Note: the PDK is modified. The flow below ran on ASAP7 with modified .lib files, in which the cells' delays, pin capacitances and power were randomly rescaled. The results are therefore not those of the original ASAP7. The other PDK files (.lef, .gds, wire RC) are unchanged.

===== src/rtl/immediate_encoder_pipe.sv =====
// Two-stage valid/ready pipeline that packs an immediate into an RV32I I/S/B/U/J instruction word,
// flags unrepresentable or misaligned immediates, and keeps delivery/error statistics.
module immediate_encoder_pipe #(
  parameter int N     = 32,
  parameter int K     = 3,
  parameter int CNT_W = 16
) (
  input  logic             clk,
  input  logic             rst_n,
  input  logic             i_in_valid,
  output logic             o_in_ready,
  input  logic [K-1:0]     i_imm_sel,
  input  logic [N-1:0]     i_imm_value,
  input  logic [N-1:0]     i_base_instr,
  output logic             o_out_valid,
  input  logic             i_out_ready,
  output logic [N-1:0]     o_instr_out,
  output logic             o_range_err,
  output logic             o_err_sticky,
  output logic [CNT_W-1:0] o_enc_count,
  output logic [CNT_W-1:0] o_err_count
);

  localparam logic [K-1:0] SEL_I = K'(0);
  localparam logic [K-1:0] SEL_S = K'(1);
  localparam logic [K-1:0] SEL_B = K'(2);
  localparam logic [K-1:0] SEL_U = K'(3);
  localparam logic [K-1:0] SEL_J = K'(4);

  logic             r_s1_valid;
  logic [N-1:0]     r_s1_base;
  logic [K-1:0]     r_s1_sel;
  logic [N-1:0]     r_s1_imm;
  logic             r_s1_err;

  logic             r_s2_valid;
  logic [N-1:0]     r_instr_out;
  logic             r_range_err;
  logic             r_err_sticky;
  logic [CNT_W-1:0] r_enc_count;
  logic [CNT_W-1:0] r_err_count;

  logic             w_s2_load;
  logic             w_s1_adv;
  logic             w_in_fire;
  logic             w_out_fire;
  logic             w_err1;
  logic [N-1:0]     w_instr;

  assign w_s2_load  = !r_s2_valid || i_out_ready;
  assign w_s1_adv   = r_s1_valid && w_s2_load;
  assign o_in_ready = !r_s1_valid || w_s1_adv;
  assign w_in_fire  = i_in_valid && o_in_ready;
  assign w_out_fire = r_s2_valid && i_out_ready;

  // Range check on the raw request: upper bits must replicate the format's sign bit.
  always_comb begin
    w_err1 = 1'b1;
    case (i_imm_sel)
      SEL_I, SEL_S: w_err1 = (i_imm_value[N-1:12] != {(N-12){i_imm_value[11]}});
      SEL_B:        w_err1 = i_imm_value[0] ||
                             (i_imm_value[N-1:13] != {(N-13){i_imm_value[12]}});
      SEL_U:        w_err1 = (i_imm_value[11:0] != 12'd0);
      SEL_J:        w_err1 = i_imm_value[0] ||
                             (i_imm_value[N-1:21] != {(N-21){i_imm_value[20]}});
      default:      w_err1 = 1'b1;
    endcase
  end

  // Scatter the immediate over the base word; out-of-range values are simply truncated.
  always_comb begin
    w_instr = r_s1_base;
    case (r_s1_sel)
      SEL_I: w_instr[31:20] = r_s1_imm[11:0];
      SEL_S: begin
        w_instr[31:25] = r_s1_imm[11:5];
        w_instr[11:7]  = r_s1_imm[4:0];
      end
      SEL_B: begin
        w_instr[31]    = r_s1_imm[12];
        w_instr[30:25] = r_s1_imm[10:5];
        w_instr[11:8]  = r_s1_imm[4:1];
        w_instr[7]     = r_s1_imm[11];
      end
      SEL_U: w_instr[31:12] = r_s1_imm[31:12];
      SEL_J: begin
        w_instr[31]    = r_s1_imm[20];
        w_instr[30:21] = r_s1_imm[10:1];
        w_instr[20]    = r_s1_imm[11];
        w_instr[19:12] = r_s1_imm[19:12];
      end
      default: w_instr = r_s1_base;
    endcase
  end

  always_ff @(posedge clk or negedge rst_n) begin
    if (!rst_n) begin
      r_s1_valid <= 1'b0;
      r_s1_base  <= '0;
      r_s1_sel   <= '0;
      r_s1_imm   <= '0;
      r_s1_err   <= 1'b0;
    end else if (o_in_ready) begin
      r_s1_valid <= i_in_valid;
      if (i_in_valid) begin
        r_s1_base <= i_base_instr;
        r_s1_sel  <= i_imm_sel;
        r_s1_imm  <= i_imm_value;
        r_s1_err  <= w_err1;
      end
    end
  end

  always_ff @(posedge clk or negedge rst_n) begin
    if (!rst_n) begin
      r_s2_valid  <= 1'b0;
      r_instr_out <= '0;
      r_range_err <= 1'b0;
    end else if (w_s2_load) begin
      r_s2_valid <= r_s1_valid;
      if (r_s1_valid) begin
        r_instr_out <= w_instr;
        r_range_err <= r_s1_err;
      end
    end
  end

  always_ff @(posedge clk or negedge rst_n) begin
    if (!rst_n) begin
      r_err_sticky <= 1'b0;
      r_enc_count  <= '0;
      r_err_count  <= '0;
    end else if (w_out_fire) begin
      r_enc_count <= r_enc_count + CNT_W'(1);
      if (r_range_err) begin
        r_err_sticky <= 1'b1;
        if (r_err_count != {CNT_W{1'b1}}) r_err_count <= r_err_count + CNT_W'(1);
      end
    end
  end

  assign o_out_valid  = r_s2_valid;
  assign o_instr_out  = r_instr_out;
  assign o_range_err  = r_range_err;
  assign o_err_sticky = r_err_sticky;
  assign o_enc_count  = r_enc_count;
  assign o_err_count  = r_err_count;

  // Keep w_in_fire observable for readers; it documents the accept condition.
  logic w_unused;
  assign w_unused = w_in_fire;

endmodule

===== config.mk =====
export PLATFORM = asap7
export DESIGN_NAME = immediate_encoder_pipe
export DESIGN_NICKNAME = d
export VERILOG_FILES = /design/src/rtl/immediate_encoder_pipe.sv
export SDC_FILE = /design/constraint.sdc
export NUM_CORES = 1
export LEC_CHECK = 0
export BUFFER_PORTS_ARGS = -buffer_cell BUFx2_ASAP7_75t_R
export CORE_ASPECT_RATIO = 1.4
export CORE_UTILIZATION = 60
export CORNER = TC
export CTS_BUF_LIST = BUFx16f_ASAP7_75t_R
export DETAILED_ROUTE_END_ITERATION = 12
export PLACE_DENSITY = 0.93
export RECOVER_POWER = 50
export REMOVE_ABC_BUFFERS = 1
export SYNTH_ARGS = -nofsm -noshare
export SYNTH_HDL_FRONTEND = slang
export SYNTH_SLANG_ARGS = --single-unit
export TC_NLDM_LIB_FILES = /design/modified/asap7sc7p5t_AO_RVT_TT_nldm_211120.lib /design/modified/asap7sc7p5t_INVBUF_RVT_TT_nldm_220122.lib /design/modified/asap7sc7p5t_OA_RVT_TT_nldm_211120.lib /design/modified/asap7sc7p5t_SIMPLE_RVT_TT_nldm_211120.lib /design/modified/asap7sc7p5t_SEQ_RVT_TT_nldm_220123.lib

===== constraint.sdc =====
# times in ps, capacitances in fF
create_clock -name clk -period 540 [get_ports clk]
set_input_delay 108 -clock clk [delete_from_list [all_inputs] [get_ports clk]]
set_output_delay 108 -clock clk [all_outputs]
set_load 2 [all_outputs]

===== asap7_excerpts/config.mk =====
# From asap7/config.mk (excerpt)
# A value set with ?= is a default, which the design's own settings replace.
export DONT_USE_CELLS          = *x1p*_ASAP7* *xp*_ASAP7*
export DONT_USE_CELLS          += SDF* ICG*
export IO_PLACER_H             ?= M4
export IO_PLACER_V             ?= M5
export PLACE_DENSITY ?= 0.60
export MIN_ROUTING_LAYER       ?= M2
export MIN_CLK_ROUTING_LAYER   ?= M4
export MAX_ROUTING_LAYER       ?= M7

===== asap7_excerpts/tech.lef =====
# From asap7/lef/asap7_tech_1x_201209.lef (excerpt)
LAYER M1
  TYPE ROUTING ;
  DIRECTION VERTICAL ;
  PITCH 0.036 ;
  WIDTH 0.018 ;
END M1
LAYER M2
  TYPE ROUTING ;
  DIRECTION HORIZONTAL ;
  WIDTH 0.018 ;
  PITCH 0.045 0.036 ;
END M2
LAYER M3
  TYPE ROUTING ;
  DIRECTION VERTICAL ;
  PITCH 0.036 ;
  WIDTH 0.018 ;
END M3
LAYER M4
  TYPE ROUTING ;
  DIRECTION HORIZONTAL ;
  PITCH 0.048 ;
  WIDTH 0.024 ;
END M4
LAYER M5
  TYPE ROUTING ;
  DIRECTION VERTICAL ;
  PITCH 0.048 ;
  WIDTH 0.024 ;
END M5
LAYER M6
  TYPE ROUTING ;
  DIRECTION HORIZONTAL ;
  PITCH 0.064 ;
  WIDTH 0.032 ;
END M6
LAYER M7
  TYPE ROUTING ;
  DIRECTION VERTICAL ;
  PITCH 0.064 ;
  WIDTH 0.032 ;
  TYPE ROUTING ;
  DIRECTION VERTICAL ;
END M7
# From asap7/lef/asap7sc7p5t_28_R_1x_220121a.lef (excerpt)
SITE asap7sc7p5t
  CLASS CORE ;
  SIZE 0.054 BY 0.270 ;
END asap7sc7p5t

===== asap7_excerpts/setRC.tcl =====
# From asap7/setRC.tcl (excerpt)
# kohm/um and fF/um, for estimates until the routed wires are extracted.
set_layer_rc -layer M2 -resistance 4.62311E-02 -capacitance 1.84542E-01
set_layer_rc -layer M3 -resistance 3.63251E-02 -capacitance 1.53955E-01
set_layer_rc -layer M4 -resistance 2.03083E-02 -capacitance 1.89434E-01
set_layer_rc -layer M5 -resistance 1.93005E-02 -capacitance 1.71593E-01
set_layer_rc -layer M6 -resistance 1.18619E-02 -capacitance 1.76146E-01
set_layer_rc -layer M7 -resistance 1.25311E-02 -capacitance 1.47030E-01
set_wire_rc -signal -resistance 3.23151E-02 -capacitance 1.73323E-01
set_wire_rc -clock -resistance 5.13971E-02 -capacitance 1.44549E-01

===== asap7_excerpts/modified/cells.lib =====
/* Modified .lib (not the original ASAP7 values) */
/* An excerpt, not the whole library; the values are the modified ones that the flow read. Cells:
   for some kinds of gate, the type with the most total area after synthesis of the first run. Some
   cells of the worst setup path after synthesis of the first run are included. Some of that path's
   arcs have their delay table, with only the index points near the path's slews and loads. Where
   several tables fit an arc's edges, the slowest sets its delay; tables that set no delay on this
   path are left out. The other tables are samples, cut to their first index points. Units and
   nominal conditions, the same in each file, are given once. Everything else is left out. */
/* /design/modified/asap7sc7p5t_AO_RVT_TT_nldm_211120.lib (modified) */
library (asap7sc7p5t_AO_RVT_TT_nldm_211120) {
  delay_model : table_lookup;
  capacitive_load_unit (1,ff);
  leakage_power_unit : "1pW";
  time_unit : "1ps";
  voltage_unit : "1V";
  nom_voltage : 0.7;
  lu_table_template (delay_template_7x7_x1) {
    variable_1 : input_net_transition;
    variable_2 : total_output_net_capacitance;
  }
  power_lut_template (power_template_7x7_x1) {
    variable_1 : input_transition_time;
    variable_2 : total_output_net_capacitance;
  }
  cell (AO21x1_ASAP7_75t_R) {
    area : 0.08748;
    leakage_power () {
      value : 241.453;
    }
    pin (Y) {
      direction : output;
      function : "(A1 * A2) + (B)";
      max_capacitance : 46.08;
      timing () {
        related_pin : "A1";
        timing_sense : positive_unate;
        timing_type : combinational;
        cell_rise (delay_template_7x7_x1) {
          index_1 ("5, 10, 20");
          index_2 ("0.72, 1.44");
          values ( \
            "11.9482, 14.2934", \
            "12.7422, 15.0862", \
            "14.2005, 16.547" \
          );
        }
      }
      internal_power () {
        related_pin : "B";
        when : "(!A1 * !A2)";
        rise_power (power_template_7x7_x1) {
          index_1 ("5, 10, 20");
          index_2 ("0.72, 1.44, 2.88");
          values ( \
            "0.113201, 0.117741, 0.121458", \
            "0.108541, 0.112825, 0.116679", \
            "0.103976, 0.107587, 0.11245" \
          );
        }
      }
    }
    pin (A1) {
      direction : input;
      capacitance : 0.822917;
      rise_capacitance : 0.822917;
      fall_capacitance : 0.810269;
    }
    pin (A2) {
      direction : input;
      capacitance : 0.84363;
      rise_capacitance : 0.84363;
      fall_capacitance : 0.843023;
    }
    pin (B) {
      direction : input;
      capacitance : 0.844691;
      rise_capacitance : 0.835475;
      fall_capacitance : 0.844691;
    }
  }
}
/* /design/modified/asap7sc7p5t_INVBUF_RVT_TT_nldm_220122.lib (modified) */
library (asap7sc7p5t_INVBUF_RVT_TT_nldm_211120) {
  lu_table_template (delay_template_7x7_x1) {
    variable_1 : input_net_transition;
    variable_2 : total_output_net_capacitance;
  }
  cell (BUFx2_ASAP7_75t_R) {
    area : 0.0729;
    leakage_power () {
      value : 245.567;
    }
    pin (Y) {
      direction : output;
      function : "A";
      max_capacitance : 92.16;
      timing () {
        related_pin : "A";
        timing_sense : positive_unate;
        timing_type : combinational;
        cell_rise (delay_template_7x7_x1) {
          index_1 ("5, 10, 20");
          index_2 ("1.44, 2.88");
          values ( \
            "16.1108, 19.265", \
            "17.8019, 20.8899", \
            "20.8752, 23.9841" \
          );
        }
      }
    }
    pin (A) {
      direction : input;
      capacitance : 0.657163;
      rise_capacitance : 0.657163;
      fall_capacitance : 0.657103;
    }
  }
  cell (INVx1_ASAP7_75t_R) {
    area : 0.04374;
    leakage_power () {
      value : 71.6223;
    }
    pin (Y) {
      direction : output;
      function : "!A";
      max_capacitance : 46.08;
      timing () {
        related_pin : "A";
        timing_sense : negative_unate;
        timing_type : combinational;
        cell_fall (delay_template_7x7_x1) {
          index_1 ("5, 10");
          index_2 ("1.44, 2.88");
          values ( \
            "8.81603, 13.732", \
            "10.6676, 15.5786" \
          );
        }
      }
    }
    pin (A) {
      direction : input;
      capacitance : 0.929892;
      rise_capacitance : 0.929892;
      fall_capacitance : 0.92947;
    }
  }
}
/* /design/modified/asap7sc7p5t_OA_RVT_TT_nldm_211120.lib (modified) */
library (asap7sc7p5t_OA_RVT_TT_nldm_211120) {
  lu_table_template (delay_template_7x7_x1) {
    variable_1 : input_net_transition;
    variable_2 : total_output_net_capacitance;
  }
  cell (OA211x2_ASAP7_75t_R) {
    area : 0.11664;
    leakage_power () {
      value : 240.838;
    }
    pin (Y) {
      direction : output;
      function : "(A1 * B * C) + (A2 * B * C)";
      max_capacitance : 92.16;
      timing () {
        related_pin : "A1";
        timing_sense : positive_unate;
        timing_type : combinational;
        cell_rise (delay_template_7x7_x1) {
          index_1 ("5, 10, 20");
          index_2 ("1.44, 2.88, 5.76");
          values ( \
            "26.8307, 31.1006, 38.2298", \
            "28.2677, 32.5431, 39.6638", \
            "31.4244, 35.6842, 42.7839" \
          );
        }
      }
    }
    pin (A1) {
      direction : input;
      capacitance : 0.600353;
      rise_capacitance : 0.594241;
      fall_capacitance : 0.600353;
    }
    pin (A2) {
      direction : input;
      capacitance : 0.635797;
      rise_capacitance : 0.635481;
      fall_capacitance : 0.635797;
    }
    pin (B) {
      direction : input;
      capacitance : 0.484389;
      rise_capacitance : 0.484389;
      fall_capacitance : 0.476685;
    }
    pin (C) {
      direction : input;
      capacitance : 0.497478;
      rise_capacitance : 0.497478;
      fall_capacitance : 0.486903;
    }
  }
}
/* /design/modified/asap7sc7p5t_SIMPLE_RVT_TT_nldm_211120.lib (modified) */
library (asap7sc7p5t_SIMPLE_RVT_TT_nldm_211120) {
  lu_table_template (delay_template_7x7_x1) {
    variable_1 : input_net_transition;
    variable_2 : total_output_net_capacitance;
  }
  power_lut_template (power_template_7x7_x1) {
    variable_1 : input_transition_time;
    variable_2 : total_output_net_capacitance;
  }
  cell (AND3x1_ASAP7_75t_R) {
    area : 0.08748;
    leakage_power () {
      value : 119.904;
    }
    pin (Y) {
      direction : output;
      function : "(A * B * C)";
      max_capacitance : 46.08;
      timing () {
        related_pin : "A";
        timing_sense : positive_unate;
        timing_type : combinational;
        cell_rise (delay_template_7x7_x1) {
          index_1 ("5, 10, 20");
          index_2 ("0.72, 1.44");
          values ( \
            "18.3987, 21.5759", \
            "19.4872, 22.7041", \
            "21.8947, 25.0191" \
          );
        }
      }
    }
    pin (A) {
      direction : input;
      capacitance : 0.760784;
      rise_capacitance : 0.759942;
      fall_capacitance : 0.760784;
    }
    pin (B) {
      direction : input;
      capacitance : 0.713389;
      rise_capacitance : 0.713389;
      fall_capacitance : 0.69802;
    }
    pin (C) {
      direction : input;
      capacitance : 0.712454;
      rise_capacitance : 0.712454;
      fall_capacitance : 0.695667;
    }
  }
  cell (MAJx2_ASAP7_75t_R) {
    area : 0.13122;
    leakage_power () {
      value : 275.297;
    }
    pin (Y) {
      direction : output;
      function : "(A * B) + (A * C) + (B * C)";
      max_capacitance : 92.16;
      timing () {
        related_pin : "A";
        timing_sense : positive_unate;
        timing_type : combinational;
        cell_rise (delay_template_7x7_x1) {
          index_1 ("5, 10, 20");
          index_2 ("1.44, 2.88");
          values ( \
            "17.4452, 20.5408", \
            "18.6327, 21.7222", \
            "21.2367, 24.3141" \
          );
        }
      }
    }
    pin (A) {
      direction : input;
      capacitance : 0.824713;
      rise_capacitance : 0.824211;
      fall_capacitance : 0.824713;
    }
    pin (B) {
      direction : input;
      capacitance : 1.55624;
      rise_capacitance : 1.5439;
      fall_capacitance : 1.55624;
    }
    pin (C) {
      direction : input;
      capacitance : 1.32343;
      rise_capacitance : 1.32343;
      fall_capacitance : 1.32229;
    }
  }
  cell (NAND2x1_ASAP7_75t_R) {
    area : 0.08748;
    leakage_power () {
      value : 233.563;
    }
    pin (Y) {
      direction : output;
      function : "(!A) + (!B)";
      max_capacitance : 46.08;
      timing () {
        related_pin : "A";
        timing_sense : negative_unate;
        timing_type : combinational;
        cell_rise (delay_template_7x7_x1) {
          index_1 ("5, 10, 20");
          index_2 ("0.72, 1.44, 2.88");
          values ( \
            "6.95266, 8.93867, 12.8123", \
            "8.10197, 10.1532, 14.0139", \
            "10.553, 12.5655, 16.474" \
          );
        }
      }
    }
    pin (A) {
      direction : input;
      capacitance : 1.36645;
      rise_capacitance : 1.36645;
      fall_capacitance : 1.31648;
    }
    pin (B) {
      direction : input;
      capacitance : 1.36666;
      rise_capacitance : 1.3646;
      fall_capacitance : 1.36666;
    }
  }
  cell (NOR2x1_ASAP7_75t_R) {
    area : 0.08748;
    leakage_power () {
      value : 137.045;
    }
    pin (Y) {
      direction : output;
      function : "(!A * !B)";
      max_capacitance : 46.08;
      timing () {
        related_pin : "A";
        timing_sense : negative_unate;
        timing_type : combinational;
        cell_rise (delay_template_7x7_x1) {
          index_1 ("5, 10");
          index_2 ("0.72, 1.44");
          values ( \
            "5.69764, 7.42002", \
            "6.6207, 8.35668" \
          );
        }
      }
      internal_power () {
        related_pin : "B";
        rise_power (power_template_7x7_x1) {
          index_1 ("5, 10");
          index_2 ("0.72, 1.44, 2.88");
          values ( \
            "0.148253, 0.151158, 0.153246", \
            "0.143552, 0.148023, 0.149263" \
          );
        }
      }
    }
    pin (A) {
      direction : input;
      capacitance : 1.16158;
      rise_capacitance : 1.11794;
      fall_capacitance : 1.16158;
    }
    pin (B) {
      direction : input;
      capacitance : 1.17993;
      rise_capacitance : 1.17993;
      fall_capacitance : 1.17706;
    }
  }
  cell (OR3x1_ASAP7_75t_R) {
    area : 0.08748;
    leakage_power () {
      value : 146.204;
    }
    pin (Y) {
      direction : output;
      function : "(A) + (B) + (C)";
      max_capacitance : 46.08;
    }
    pin (A) {
      direction : input;
      capacitance : 0.757132;
      rise_capacitance : 0.757132;
      fall_capacitance : 0.754447;
    }
    pin (B) {
      direction : input;
      capacitance : 0.707919;
      rise_capacitance : 0.693431;
      fall_capacitance : 0.707919;
    }
    pin (C) {
      direction : input;
      capacitance : 0.708285;
      rise_capacitance : 0.692445;
      fall_capacitance : 0.708285;
    }
  }
  cell (OR5x1_ASAP7_75t_R) {
    area : 0.11664;
    pin (Y) {
      direction : output;
      function : "(A) + (B) + (C) + (D) + (E)";
      max_capacitance : 46.08;
      timing () {
        related_pin : "C";
        timing_sense : positive_unate;
        timing_type : combinational;
        cell_fall (delay_template_7x7_x1) {
          index_1 ("5, 10, 20");
          index_2 ("1.44, 2.88, 5.76");
          values ( \
            "46.6236, 53.7277, 65.3634", \
            "47.6813, 54.8061, 66.4402", \
            "49.6848, 56.8172, 68.438" \
          );
        }
      }
      timing () {
        related_pin : "E";
        timing_sense : positive_unate;
        timing_type : combinational;
        cell_fall (delay_template_7x7_x1) {
          index_1 ("20, 40, 80, 160");
          index_2 ("2.88, 5.76");
          values ( \
            "59.0164, 70.6385", \
            "62.1857, 73.8063", \
            "67.1178, 78.8453", \
            "73.6414, 85.6408" \
          );
        }
      }
    }
    pin (A) {
      direction : input;
      capacitance : 0.661326;
      rise_capacitance : 0.661326;
      fall_capacitance : 0.65958;
    }
    pin (B) {
      direction : input;
      capacitance : 0.601174;
      rise_capacitance : 0.58644;
      fall_capacitance : 0.601174;
    }
    pin (C) {
      direction : input;
      capacitance : 0.599048;
      rise_capacitance : 0.583891;
      fall_capacitance : 0.599048;
    }
    pin (D) {
      direction : input;
      capacitance : 0.599854;
      rise_capacitance : 0.585012;
      fall_capacitance : 0.599854;
    }
    pin (E) {
      direction : input;
      capacitance : 0.647608;
      rise_capacitance : 0.631692;
      fall_capacitance : 0.647608;
    }
  }
  cell (TIEHIx1_ASAP7_75t_R) {
    area : 0.04374;
    leakage_power () {
      value : 1.56076;
    }
    pin (H) {
      direction : output;
      function : "1";
    }
  }
  cell (XNOR2x1_ASAP7_75t_R) {
    area : 0.17496;
    pin (Y) {
      direction : output;
      function : "(A * B) + (!A * !B)";
      max_capacitance : 46.08;
      timing () {
        related_pin : "B";
        timing_sense : negative_unate;
        timing_type : combinational;
        when : "!A";
        cell_rise (delay_template_7x7_x1) {
          index_1 ("20, 40");
          index_2 ("0.72, 1.44, 2.88");
          values ( \
            "12.1567, 14.8759, 19.83", \
            "15.2647, 18.4943, 24.21" \
          );
        }
      }
    }
    pin (A) {
      direction : input;
      capacitance : 1.61073;
      rise_capacitance : 1.57554;
      fall_capacitance : 1.61073;
    }
    pin (B) {
      direction : input;
      capacitance : 1.60733;
      rise_capacitance : 1.59577;
      fall_capacitance : 1.60733;
    }
  }
  cell (XNOR2x2_ASAP7_75t_R) {
    area : 0.16038;
    leakage_power () {
      value : 548.766;
    }
    pin (Y) {
      direction : output;
      function : "(A * B) + (!A * !B)";
      max_capacitance : 92.16;
    }
    pin (A) {
      direction : input;
      capacitance : 1.03101;
      rise_capacitance : 1.0265;
      fall_capacitance : 1.03101;
    }
    pin (B) {
      direction : input;
      capacitance : 0.996769;
      rise_capacitance : 0.996769;
      fall_capacitance : 0.885916;
    }
  }
}
/* /design/modified/asap7sc7p5t_SEQ_RVT_TT_nldm_220123.lib (modified) */
library (asap7sc7p5t_SEQ_RVT_TT_nldm_220123) {
  lu_table_template (delay_template_7x7) {
    variable_1 : input_net_transition;
    variable_2 : total_output_net_capacitance;
  }
  power_lut_template (passive_power_template_7x1) {
    variable_1 : input_transition_time;
  }
  cell (DFFASRHQNx1_ASAP7_75t_R) {
    area : 0.37908;
    leakage_power () {
      value : 528.056;
    }
    pin (QN) {
      direction : output;
      function : "IQN";
      max_capacitance : 46.08;
      timing () {
        related_pin : "CLK";
        timing_sense : non_unate;
        timing_type : rising_edge;
        cell_rise (delay_template_7x7) {
          index_1 ("5, 10, 20");
          index_2 ("0.72, 1.44");
          values ( \
            "33.3359, 36.7072", \
            "34.457, 37.8271", \
            "36.638, 40.0194" \
          );
        }
      }
    }
    pin (CLK) {
      direction : input;
      capacitance : 0.68972;
      rise_capacitance : 0.68972;
      fall_capacitance : 0.687033;
      internal_power () {
        when : "(!D * !RESETN * !SETN * !QN)";
        rise_power (passive_power_template_7x1) {
          index_1 ("5, 10");
          values ( \
            "0.240313, 0.237697" \
          );
        }
      }
    }
    pin (D) {
      direction : input;
      capacitance : 0.836902;
      rise_capacitance : 0.836902;
      fall_capacitance : 0.832545;
    }
    pin (RESETN) {
      direction : input;
      capacitance : 1.10229;
      rise_capacitance : 1.10229;
      fall_capacitance : 1.09861;
    }
    pin (SETN) {
      direction : input;
      capacitance : 1.60838;
      rise_capacitance : 1.60509;
      fall_capacitance : 1.60838;
    }
    ff (IQN,IQNN) {
      clear : "!SETN";
      clocked_on : "CLK";
      next_state : "!D";
      preset : "!RESETN";
    }
  }
}

Results with the modified .lib:
Word level (Yosys, flattened, before mapping)
Index checks and enable logic that the tools add are counted.
{"block": "op_classes", "eq_ne": 12, "reduce_logical": 18, "n_addsub": 2, "n_mux": 5}
{"cell": "16-bit by 1-bit adder with 16-bit output, second input constant", "n": 2}
{"cell": "7-bit case mux with 4 select lines", "n": 1}
{"cell": "20-bit != test", "n": 1}
{"cell": "19-bit != test", "n": 1}
{"cell": "16-bit != test, second input constant", "n": 1}
{"cell": "5-bit case mux with 3 select lines", "n": 1}
{"cell": "3-bit by 2-bit equality test with 1-bit output, second input constant", "n": 4}
{"cell": "12-bit nonzero test", "n": 1}
{"cell": "11-bit != test", "n": 1}
{"cell": "5-bit case mux with 2 select lines", "n": 1}
{"cell": "8-bit two-way mux", "n": 1}
{"cell": "3-bit by 1-bit equality test with 1-bit output, second input constant", "n": 2}
{"cell": "3-bit equality test, second input constant", "n": 2}
{"cell": "3-bit zero test", "n": 2}
{"cell": "2-bit AND reduction", "n": 3}
{"cell": "2-bit OR reduction", "n": 3}
{"cell": "1-bit logical OR", "n": 4}
{"cell": "1-bit case mux with 4 select lines", "n": 1}
{"cell": "3-bit AND reduction", "n": 1}
{"cell": "1-bit logical AND", "n": 2}
{"cell": "1-bit zero test", "n": 2}
{"block": "totals", "out_inout_bits": 68, "word_cells": 48, "reg_bits": 136, "input_bits": 71}

Longest topological paths before layout
Gate-level depths: netlist of the first run.
{"block": "logic_depth", "word_depth": 5, "ltp_mapped": 7, "depth_no_buf": 5}

Worst setup path before layout of the first run
No wires, ideal clock.
{"block": "synth_timing", "kind": "input to register", "from": "in i_out_ready", "to": "reg r_enc_count[15], in the netlist o_enc_count[15]", "setup_slack_ps": 211.3, "required_time_ps": 523.1, "t_arrival_ps": 311.8, "path_buffers": 0, "stages": 5, "setup_time_ps": 16.9, "cell_sequence": "INVx1 -> OR5x1 -> OR5x1 -> OR4x1 -> XNOR2x1"}
{"block": "synth_via", "elab_chain_len": 1}
{"item": "start, declared", "line_no": "16", "text": "input logic i_out_ready,"}
{"item": "1-bit logical AND", "line_no": "54", "text": "assign w_out_fire = r_s2_valid && i_out_ready;"}
{"item": "end signal, assigned", "line_no": "134", "text": "r_enc_count <= r_enc_count + CNT_W'(1);"}
{"item": "end, declared", "line_no": "40", "text": "logic [CNT_W-1:0] r_enc_count;"}
Every way passes these cells.
A chain may end at the register's enable or synchronous reset.

Cells and area after synthesis of the first run, for the excerpt's cell types
{"cell": "DFFASRHQNx1", "n": 136, "area_um2": 51.555}
{"cell": "AO21x1", "n": 85, "area_um2": 7.436}
{"cell": "NOR2x1", "n": 66, "area_um2": 5.774}
{"cell": "INVx1", "n": 81, "area_um2": 3.543}
{"cell": "XNOR2x2", "n": 20, "area_um2": 3.208}
{"cell": "NAND2x1", "n": 26, "area_um2": 2.274}
{"cell": "BUFx2", "n": 30, "area_um2": 2.187}
{"cell": "OA211x2", "n": 18, "area_um2": 2.100}
{"cell": "OR3x1", "n": 24, "area_um2": 2.100}
{"cell": "OR5x1", "n": 9, "area_um2": 1.050}
{"cell": "AND3x1", "n": 10, "area_um2": 0.875}
{"cell": "XNOR2x1", "n": 2, "area_um2": 0.350}
{"cell": "MAJx2", "n": 1, "area_um2": 0.131}
{"cell": "TIEHIx1", "n": 1, "area_um2": 0.044}
{"cell": "types not in the excerpt (15)", "n": 104, "area_um2": 12.495}
{"cell": "all cells", "n": 613, "area_um2": 95.120}

Slew, load and delay along the worst setup path after synthesis of the first run
No wires, ideal clock.
{"block": "synth_path_start", "kind": "input to register", "port_arrival_ps": 108.0}
{"cell": "INVx1", "arc": "A to Y", "edge_in_out": "rise to fall", "in_slew_ps": 0.0, "output_load_fF": 2.62, "cell_delay_ps": 11.0}
{"cell": "OR5x1", "arc": "C to Y", "edge_in_out": "fall to fall", "in_slew_ps": 19.8, "output_load_fF": 4.75, "cell_delay_ps": 64.3}
{"cell": "OR5x1", "arc": "E to Y", "edge_in_out": "fall to fall", "in_slew_ps": 42.7, "output_load_fF": 3.71, "cell_delay_ps": 65.9}
{"cell": "OR4x1", "arc": "D to Y", "edge_in_out": "fall to fall", "in_slew_ps": 36.2, "output_load_fF": 2.30, "cell_delay_ps": 49.3}
{"cell": "XNOR2x1", "arc": "B to Y", "edge_in_out": "fall to rise", "in_slew_ps": 24.5, "output_load_fF": 0.84, "cell_delay_ps": 13.3}
{"block": "synth_path_end", "t_arrival_ps": 311.8, "required_time_ps": 523.1, "setup_slack_ps": 211.3}

Results with the modified .lib:
==> run metrics, run 1 <==
min-delay src=o_err_sticky; Max Fclk=2750 MHz; crit-path max FO=85; Avg Cell Area, Syn=0.155 µm²; GPL Wtd Cong=0.539; yosys warns=1; xor-xnor portion of the synthesized cell area=0.0408; RSZ-0062 raised after global routing=false; Worst Setup Path Type=in -> async; failing checks=capacitance limit, slew limit; CP arrival=431 ps; most frequent cells in the layout=BUFx2 (139), DFFASRHQNx1 (136), TIEHIx1 (136); Detailed Place HPWL=1.37 mm; setup_tns=0 ps; post-layout min period=363 ps; Max Cap Viol=1; Top delay family on crit path=buffers and inverters; Longest Clk Path Bufs=2; antenna diode count=0; CTS-repair resized insts=0; Crit Reg-Reg Startpoint=o_out_valid; port bufs=138; clk root buf=BUFx16f; hold path depth=1; num rows=54; crit path cell chain=BUFx2, BUFx10; Die Y=16.9 µm; final setup violation count=0; CP peak stage delay=175 ps; pre-CTS setup slack=151 ps; Worst setup SP type=primary input; worst-skew pair later-pin latency=61 ps; via count=6660; Die W=12.6 µm; synthesized cell area=95.1 µm²; Worst Setup End Kind=asynchronous set/reset pin; sequential share of the synthesized area=0.542; adder and majority gate portion of the synthesized area=0.00138; CTS tree=built; clock sink count=136; Total GRT Usage=0.109; Yosys reg bits=136; M2 WL=607 µm; Hold Path Sink=o_err_sticky; synth unique cells=29; Post-CTS Hold Buffers=0; vias in the first global route=6246; die area=214 µm²; status=finished, violations left; Initial Util=0.616; leading cell type in the layout, fill and taps excluded=BUFx2; reg-to-reg critical path endpoint=r_s1_base[16]; Tightest Pin Transition=532 ps; period utilization=0.673; final setup margin=177 ps; share of cells above drive strength 1=0.296; Hold Path Class=reg -> reg; nets@finish=951; CTS H-Tree Depth=4; clock slew at reported path FFs=12 ps; largest net degree at the start of global routing=86; largest family of logic cells by synthesized area=compound AO/OA/AOI/OAI gates; drt first-iter violations=102; VDD IR max=4840 µV; Bufs and invs on worst path=2; clock skew=7.68 ps; first-pass GRT wire length=3.02 mm; vias per inst=6.65; Core Util, Final=0.773; post-synthesis compound-gate area fraction=0.189; I/O pin cnt=139; Reg2Reg Depth=5; wire per inst=1.89 µm; Routed WL=1.89 mm; Setup Fix Bufs, Post-CTS=0; Simple-Gate Fraction of Synth Area=0.166; Leakage=0.135 µW; Residual DRC=0; total grt overflow=0; Reg2Reg Setup Slack=216 ps; Slew headroom=-0.661; Post-Syn Instances=613; Syn-to-layout area delta=25.4%; M3 WL=998 µm; Final Hold Fails=0; Pre-antenna DRT Iters=3; Routed Antenna Nets=0; total CTS buffers=17; Pwr Density=8310 mW/mm²; Pins Over Slew Limit=86; total chip power=992 µW; Core ar.=154 µm²; crit path max-delay cell type=BUFx2; Required @ worst endpoint=607 ps; DR WL M4=204 µm
-- report_power, final --
group	total [µW]	internal (µW)	leakage (µW)	switching [µW]
logic	272	107	0.0735	165
registers	365	302	0.0439	63.5
clock network	354	166	0.0173	188
total	992	576	0.135	416
-- worst max-delay path by stage --
stage,from,to,slack (ps),cells after the start
finish,rst_n,o_instr_out[26],177,2
global route,rst_n,r_s1_imm[30],162,2
CTS,i_out_ready,o_in_ready,194,3
detailed placement,i_out_ready,r_s1_imm[14],151,6
global placement,i_out_ready,r_s1_base[16],158,6
floorplan,i_out_ready,r_s1_base[0],94,3
-- cells by family (layout without fill, tap and decap cells) --
family                     after synthesis  after routing
and+or+nand+nor                        172            172
adders and majority gates                1              1
other                                    1            136
buffers and inverters                  111            256
xor gates and xnor gates                24             24
AOI/OAI and AO/OA                      168            168
DFF                                    136            136
-- state kept, by name, indices dropped and copies added, names as in the netlist --
register and count:
o_out_valid 1, r_s1_base 32, o_err_count 16, o_instr_out 32, r_s1_imm 32, o_enc_count 16
r_s1_sel 3, o_err_sticky 1, r_s1_valid 1, o_range_err 1, r_s1_err 1
-- routing by layer --
| layer | part of all wire | vias to the layer above | global-route usage |
|---|---|---|---|
| M1 | - | 2448 | - |
| M2 | 0.32 | 3659 | 0.226 |
| M3 | 0.53 | 472 | 0.234 |
| M4 | 0.11 | 81 | 0.0368 |
| M5 | 0.041 | 0 | 0.0379 |
| M6 | 0 | 0 | 0 |
| M7 | 0 | - | 0 |
-- layout make-up --
| type | instances | area [µm²] |
|---|---|---|
| Tie cell | 136 | 5.95 |
| Fill cell | 730 | 35.0 |
| Tap cell | 108 | 3.15 |
| Timing Repair Buffer | 143 | 10.8 |
| Clock buffer | 17 | 5.45 |
| Sequential cell | 136 | 51.6 |
| Multi-Input combinational cell | 365 | 37.8 |
| Clock inverter | 15 | 1.11 |
| Inverter | 81 | 3.54 |
-- synth_stat cells --
cell         number  area share
DFFASRHQNx1     136        0.54
AO21x1           85       0.078
INVx1            81       0.037
NOR2x1           66       0.061
BUFx2            30       0.023
NAND2x1          26       0.024
OR3x1            24       0.022
XNOR2x2          20       0.034
OA21x2           19       0.020
OA211x2          18       0.022
OR4x1            14       0.015
AOI21x1          13       0.016
OA22x2           12       0.018
AND3x1           10      0.0092
AOI211x1         10       0.018
AND2x2            9      0.0083
OR5x1             9       0.011
OAI21x1           8      0.0098
OR2x2             7      0.0064
AND4x1            3      0.0032
AND5x1            2      0.0025
NOR3x1            2      0.0034
XNOR2x1           2      0.0037
XOR2x2            2      0.0034
AO211x2           1      0.0025
AO221x1           1      0.0015
MAJx2             1      0.0014
OA31x2            1      0.0023
TIEHIx1           1     0.00046
-- per-stage QoR --
| stage | area, µm² | instances | hold WS (ps) |
|---|---|---|---|
| finish | 119 | 1001 | 39.3 |
| global route | 119 | 1001 | 40.1 |
| CTS | 119 | 1001 | 39.1 |
| detailed placement | 113 | 969 | 39.0 |
| global placement | 113 | 969 | 38.8 |
| floorplan | 98.8 | 718 | 37.2 |
(Power assumes the default switching activity.)
==> run 2, diff against run 1 <==
ABC_AREA = 1   (was not set)
CORE_UTILIZATION = 52   (was 60)
PLACE_DENSITY = 0.86   (was 0.93)
clock period = 295 ps   (was 540 ps; I/O delays follow)
Results with the modified .lib:
==> run 2 against run 1 <==
The run now ends clean. Final cell count rose by 19%. Non-clock buffer count increased by 13. Hold slack got worse by 21 ps. Power is 100% higher. Wire length grew 11%. Sequential power is 83% higher. Synthesized area up 14%.
==> run metrics, run 2 <==
drt first-iter violations=160; setup_tns=0 ps; Syn-to-layout area delta=22.8%; Die W=14.2 µm; Pins Over Slew Limit=0; Avg Cell Area, Syn=0.141 µm²; Core Util, Final=0.655; nets@finish=1122; Routed Antenna Nets=0; Synth area leader=DFFASRHQNx1; Core ar.=203 µm²; Hold Path Class=in -> reg; vias per inst=6.19; ranking of synthesized cells by area=DFFASRHQNx1 (48%), NOR2x1 (9.3%), INVx1 (5.6%); most numerous cell in the Yosys netlist=INVx1; num rows=62; clock skew=6.37 ps; clock slew at reported path FFs=14 ps; synth unique cells=38; Worst Setup Path Type=reg -> out; CTS H-Tree Depth=4; hold path depth=2; Yosys reg bits=136; synthesized cell area=108 µm²; sequential share of the synthesized area=0.475; Post-Syn Instances=769; Post-synth top cells=INVx1 (140), DFFASRHQNx1 (136), NOR2x1 (115), AO21x1 (69), NAND2x1 (53); Pwr Density=15000 mW/mm²; crit-path max FO=4; clk root buf=BUFx16f; asr flop ratio synth=1.00; CTS-repair resized insts=0; yosys warns=1; period utilization=0.898; Final Hold Fails=0; Leakage=0.159 µW; I/O pin cnt=139; Worst Setup End Kind=output port; fillers=1041; via count=7351; GPL Wtd Cong=0.580; Max Cap Viol=0; Pre-antenna DRT Iters=4; Hold WS=18.4 ps; port bufs=138; Max Fclk=3780 MHz; vias in the first global route=6923; Setup Fix Bufs, Post-CTS=0; Synth top area share=0.475; Slew headroom=0.200; Total GRT Usage=0.0983; share of cells above drive strength 1=0.266; die area=271 µm²; Initial Util=0.533; status=finished, final reports clean; total chip power=1990 µW; total grt overflow=0; CP arrival=206 ps; Detailed Place HPWL=1.64 mm; Residual DRC=0; Reg2Reg Depth=7; first-pass GRT wire length=3.37 mm; Worst setup SP type=flop; leading cell type in the layout, fill and taps excluded=INVx1; Required @ worst endpoint=236 ps; Routed WL=2.10 mm; Tightest Pin Transition=256 ps; clock sink count=136; RSZ-0062 raised after global routing=false; Longest Clk Path Bufs=2; Die Y=19.1 µm; wire per inst=1.77 µm; Post-synth top flop=DFFASRHQNx1; antenna diode count=0; VDD IR max=6760 µV; final setup violation count=0; most frequent cells in the layout=INVx1 (145), BUFx2 (144), DFFASRHQNx1 (136), TIEHIx1 (136), NOR2x1 (116); largest net degree at the start of global routing=50; CTS tree=built; Post-CTS Hold Buffers=0; worst-skew pair later-pin latency=61 ps; total CTS buffers=17; post-layout min period=265 ps
[run 2: cell types whose count changed in the layout (fill, tap and decap cells not counted), sizes merged, moves of 19 or more]
cell and delta:
XNOR2 -22, INV +72, NOR2 +52, OR3 -21, NAND2 +30, XOR2 +19
AND3 +42
[run 2: final timing paths]
kind | slack (ps) | startpoint | endpoint
hold / removal | 18 | i_base_instr[15] | r_s1_base[15]
hold reg to reg | 40 | o_instr_out[15] | o_instr_out[15]
setup / recovery | 30 | o_out_valid | o_in_ready
min in group asynchronous | 59 | rst_n | o_enc_count[4]
max in group asynchronous | 55 | rst_n | r_s1_base[29]
setup reg to reg | 37 | o_out_valid | r_s1_imm[2]
[run 2: final cells by class]
type | instances | area [µm²] | area share
clock buffers | 17 | 5.45 | 0.0410
repair buffers | 156 | 12.0 | 0.0898
well taps | 124 | 3.62 | 0.0272
flip-flops and latches | 136 | 51.6 | 0.387
tie cells | 136 | 5.95 | 0.0447
inverters | 153 | 6.90 | 0.0518
clock inverters | 15 | 1.30 | 0.00975
multi-input cells | 451 | 46.4 | 0.349
[run 2: through the flow]
stage	instance area (µm²)	setup WS, ps	cells
floorplan	111	-71.3	876
global placement	127	41.7	1156
detailed placement	127	36.1	1156
CTS	134	37.5	1188
global route	133	20.9	1188
finish	133	30.1	1188
[run 2: worst max-delay path: stages (launching register included)]
cell and delay, ps:
DFFASRHQNx1 46, INVx1 24, AND3x1 36, INVx4 14, BUFx2 25
[run 2: routing by layer]
layer  wire length, µm  global-route usage  vias to the layer above
M2                 676               0.212                     3948
M5                  72              0.0290                        0
M7                   0                   0                        -
M3                1110               0.208                      487
M6                   0                   0                        0
M4                 247              0.0320                       75
M1                   -                   -                     2841
[run 2: report_power, final]
group,internal (µW),switching [µW],total [µW]
Sequential,561,106,667
Combinational,222,430,653
Clock,310,361,671
[run 2: kinds of logic after synthesis]
family	share of synthesized area
buffers and inverters	0.0930
DFF	0.475
xor gates and xnor gates	0.0313
and+or+nand+nor	0.248
other	0.000403
AOI/OAI and AO/OA	0.151
==> run 3, diff against run 2 <==
ABC_AREA = not set   (was 1)
CORE_UTILIZATION = 51   (was 52)
PLACE_DENSITY = 0.85   (was 0.86)
Results with the modified .lib:
==> run 3 against run 2 <==
Final cell count down 13%. Power decreased by 9.0%. Die area down 9.3%.
==> run metrics, run 3 (synthesized netlist as in run 1, its figures left out) <==
Residual DRC=0; total CTS buffers=17; Die Y=18.2 µm; Final Non-Filler Cells=1036; Worst setup SP type=flop; period utilization=0.990; Hold Path Class=in -> reg; crit-path max FO=3; nets@finish=977; vias per inst=6.39; Placed Instances=1004; Routed WL=1.90 mm; total grt overflow=0; port bufs=138; largest net degree at the start of global routing=43; Required @ worst endpoint=344 ps; die area=246 µm²; Max Cap Viol=0; hold path depth=2; I/O pin cnt=139; Worst Setup Path Type=reg -> reg; Die W=13.5 µm; Slew headroom=0.156; Reg2Reg Depth=5; final setup violation count=0; setup_tns=0 ps; Worst Setup End Kind=flop; Detailed Place HPWL=1.45 mm; clock sink count=136; Pre-antenna DRT Iters=4; Total GRT Usage=0.0978; clock skew=15.3 ps; post-layout min period=292 ps; clock slew at reported path FFs=14 ps; Final Hold Fails=0; num rows=59; Routed Antenna Nets=0; CTS tree=built; pre-CTS setup slack=15.4 ps; Max Fclk=3430 MHz; Core ar.=183 µm²; wire per inst=1.83 µm; clk root buf=BUFx16f; Pwr Density=14900 mW/mm²; RSZ-0062 raised after global routing=false; vias in the first global route=6326; leading cell type in the layout, fill and taps excluded=BUFx2; CP arrival=341 ps; final setup margin=3.06 ps; first-pass GRT wire length=3.07 mm; Leakage=0.140 µW; GPL Wtd Cong=0.538; VDD IR max=4270 µV; status=finished, final reports clean; drt first-iter violations=136; CTS H-Tree Depth=4; share of cells above drive strength 1=0.313; Longest Clk Path Bufs=2; Pins Over Slew Limit=0; Tightest Pin Transition=270 ps; Syn-to-layout area delta=27.9%; antenna diode count=0; worst-skew pair later-pin latency=67 ps; via count=6618; Initial Util=0.519; most frequent cells in the layout=BUFx2 (144), DFFASRHQNx1 (136), TIEHIx1 (136)
==> run 3: metal layers <==
| metal | wire [µm] | GRT usage | vias up |
|---|---|---|---|
| M7 | 0 | 0 | - |
| M6 | 0 | 0 | 0 |
| M5 | 71 | 0.0331 | 0 |
| M4 | 193 | 0.0314 | 85 |
| M3 | 997 | 0.206 | 419 |
| M2 | 637 | 0.211 | 3615 |
| M1 | - | - | 2499 |
==> run 3: what timing repair did <==
action / 4_1_cts / 5_1_grt
hold buffers: 0 / 0
setup endpoints to repair: 0 / 2
resized for setup: 0 / 1
setup buffers: 0 / 1
==> run 3: worst max-delay path, stage by stage (launching register included) <==
cell         delay [ps]
DFFASRHQNx1          44
OR5x1                46
OR5x1                54
OR5x1                58
OR4x1                48
OA21x2               24
==> run 3: metrics by stage <==
| step | area (µm²) | utilization | hold slack, ps | total power (µW) |
|---|---|---|---|---|
| 2_1_floorplan | 98.8 | - | 37.2 | 1030 |
| 3_3_place_gp | 115 | 0.630 | 38.9 | 1190 |
| 3_5_place_dp | 115 | 0.630 | 39.1 | 1200 |
| 4_1_cts | 122 | 0.665 | 12.3 | 1820 |
| 5_1_grt | 122 | 0.664 | 12.5 | 1870 |
| 6_report | 122 | 0.664 | 12.8 | 1810 |
==> run 3: path summary, 6_finish.rpt <==
check,start,end,slack [ps]
max,o_enc_count[5],o_enc_count[14],3
min,i_base_instr[19],r_s1_base[19],13
max reg2reg,o_enc_count[5],o_enc_count[14],3
min reg2reg,o_err_sticky,o_err_sticky,39
max in group asynchronous,rst_n,r_s1_base[18],59
min in group asynchronous,rst_n,r_s1_imm[21],59
==> run 3: final cells by class <==
| type | count | area [µm²] |
|---|---|---|
| fillers | 947 | 61.6 |
| multi-input cells | 365 | 37.8 |
| well taps | 118 | 3.44 |
| inverters | 81 | 3.54 |
| flip-flops and latches | 136 | 51.6 |
| tie cells | 136 | 5.95 |
| clock inverters | 14 | 0.889 |
| repair buffers | 169 | 13.0 |
| clock buffers | 17 | 5.45 |
==> run 3: report_power, final <==
| part | switching, µW | total (µW) | internal [µW] |
|---|---|---|---|
| Clock | 324 | 624 | 300 |
| Combinational | 320 | 532 | 212 |
| Sequential | 104 | 656 | 552 |
| Total | 748 | 1810 | 1060 |
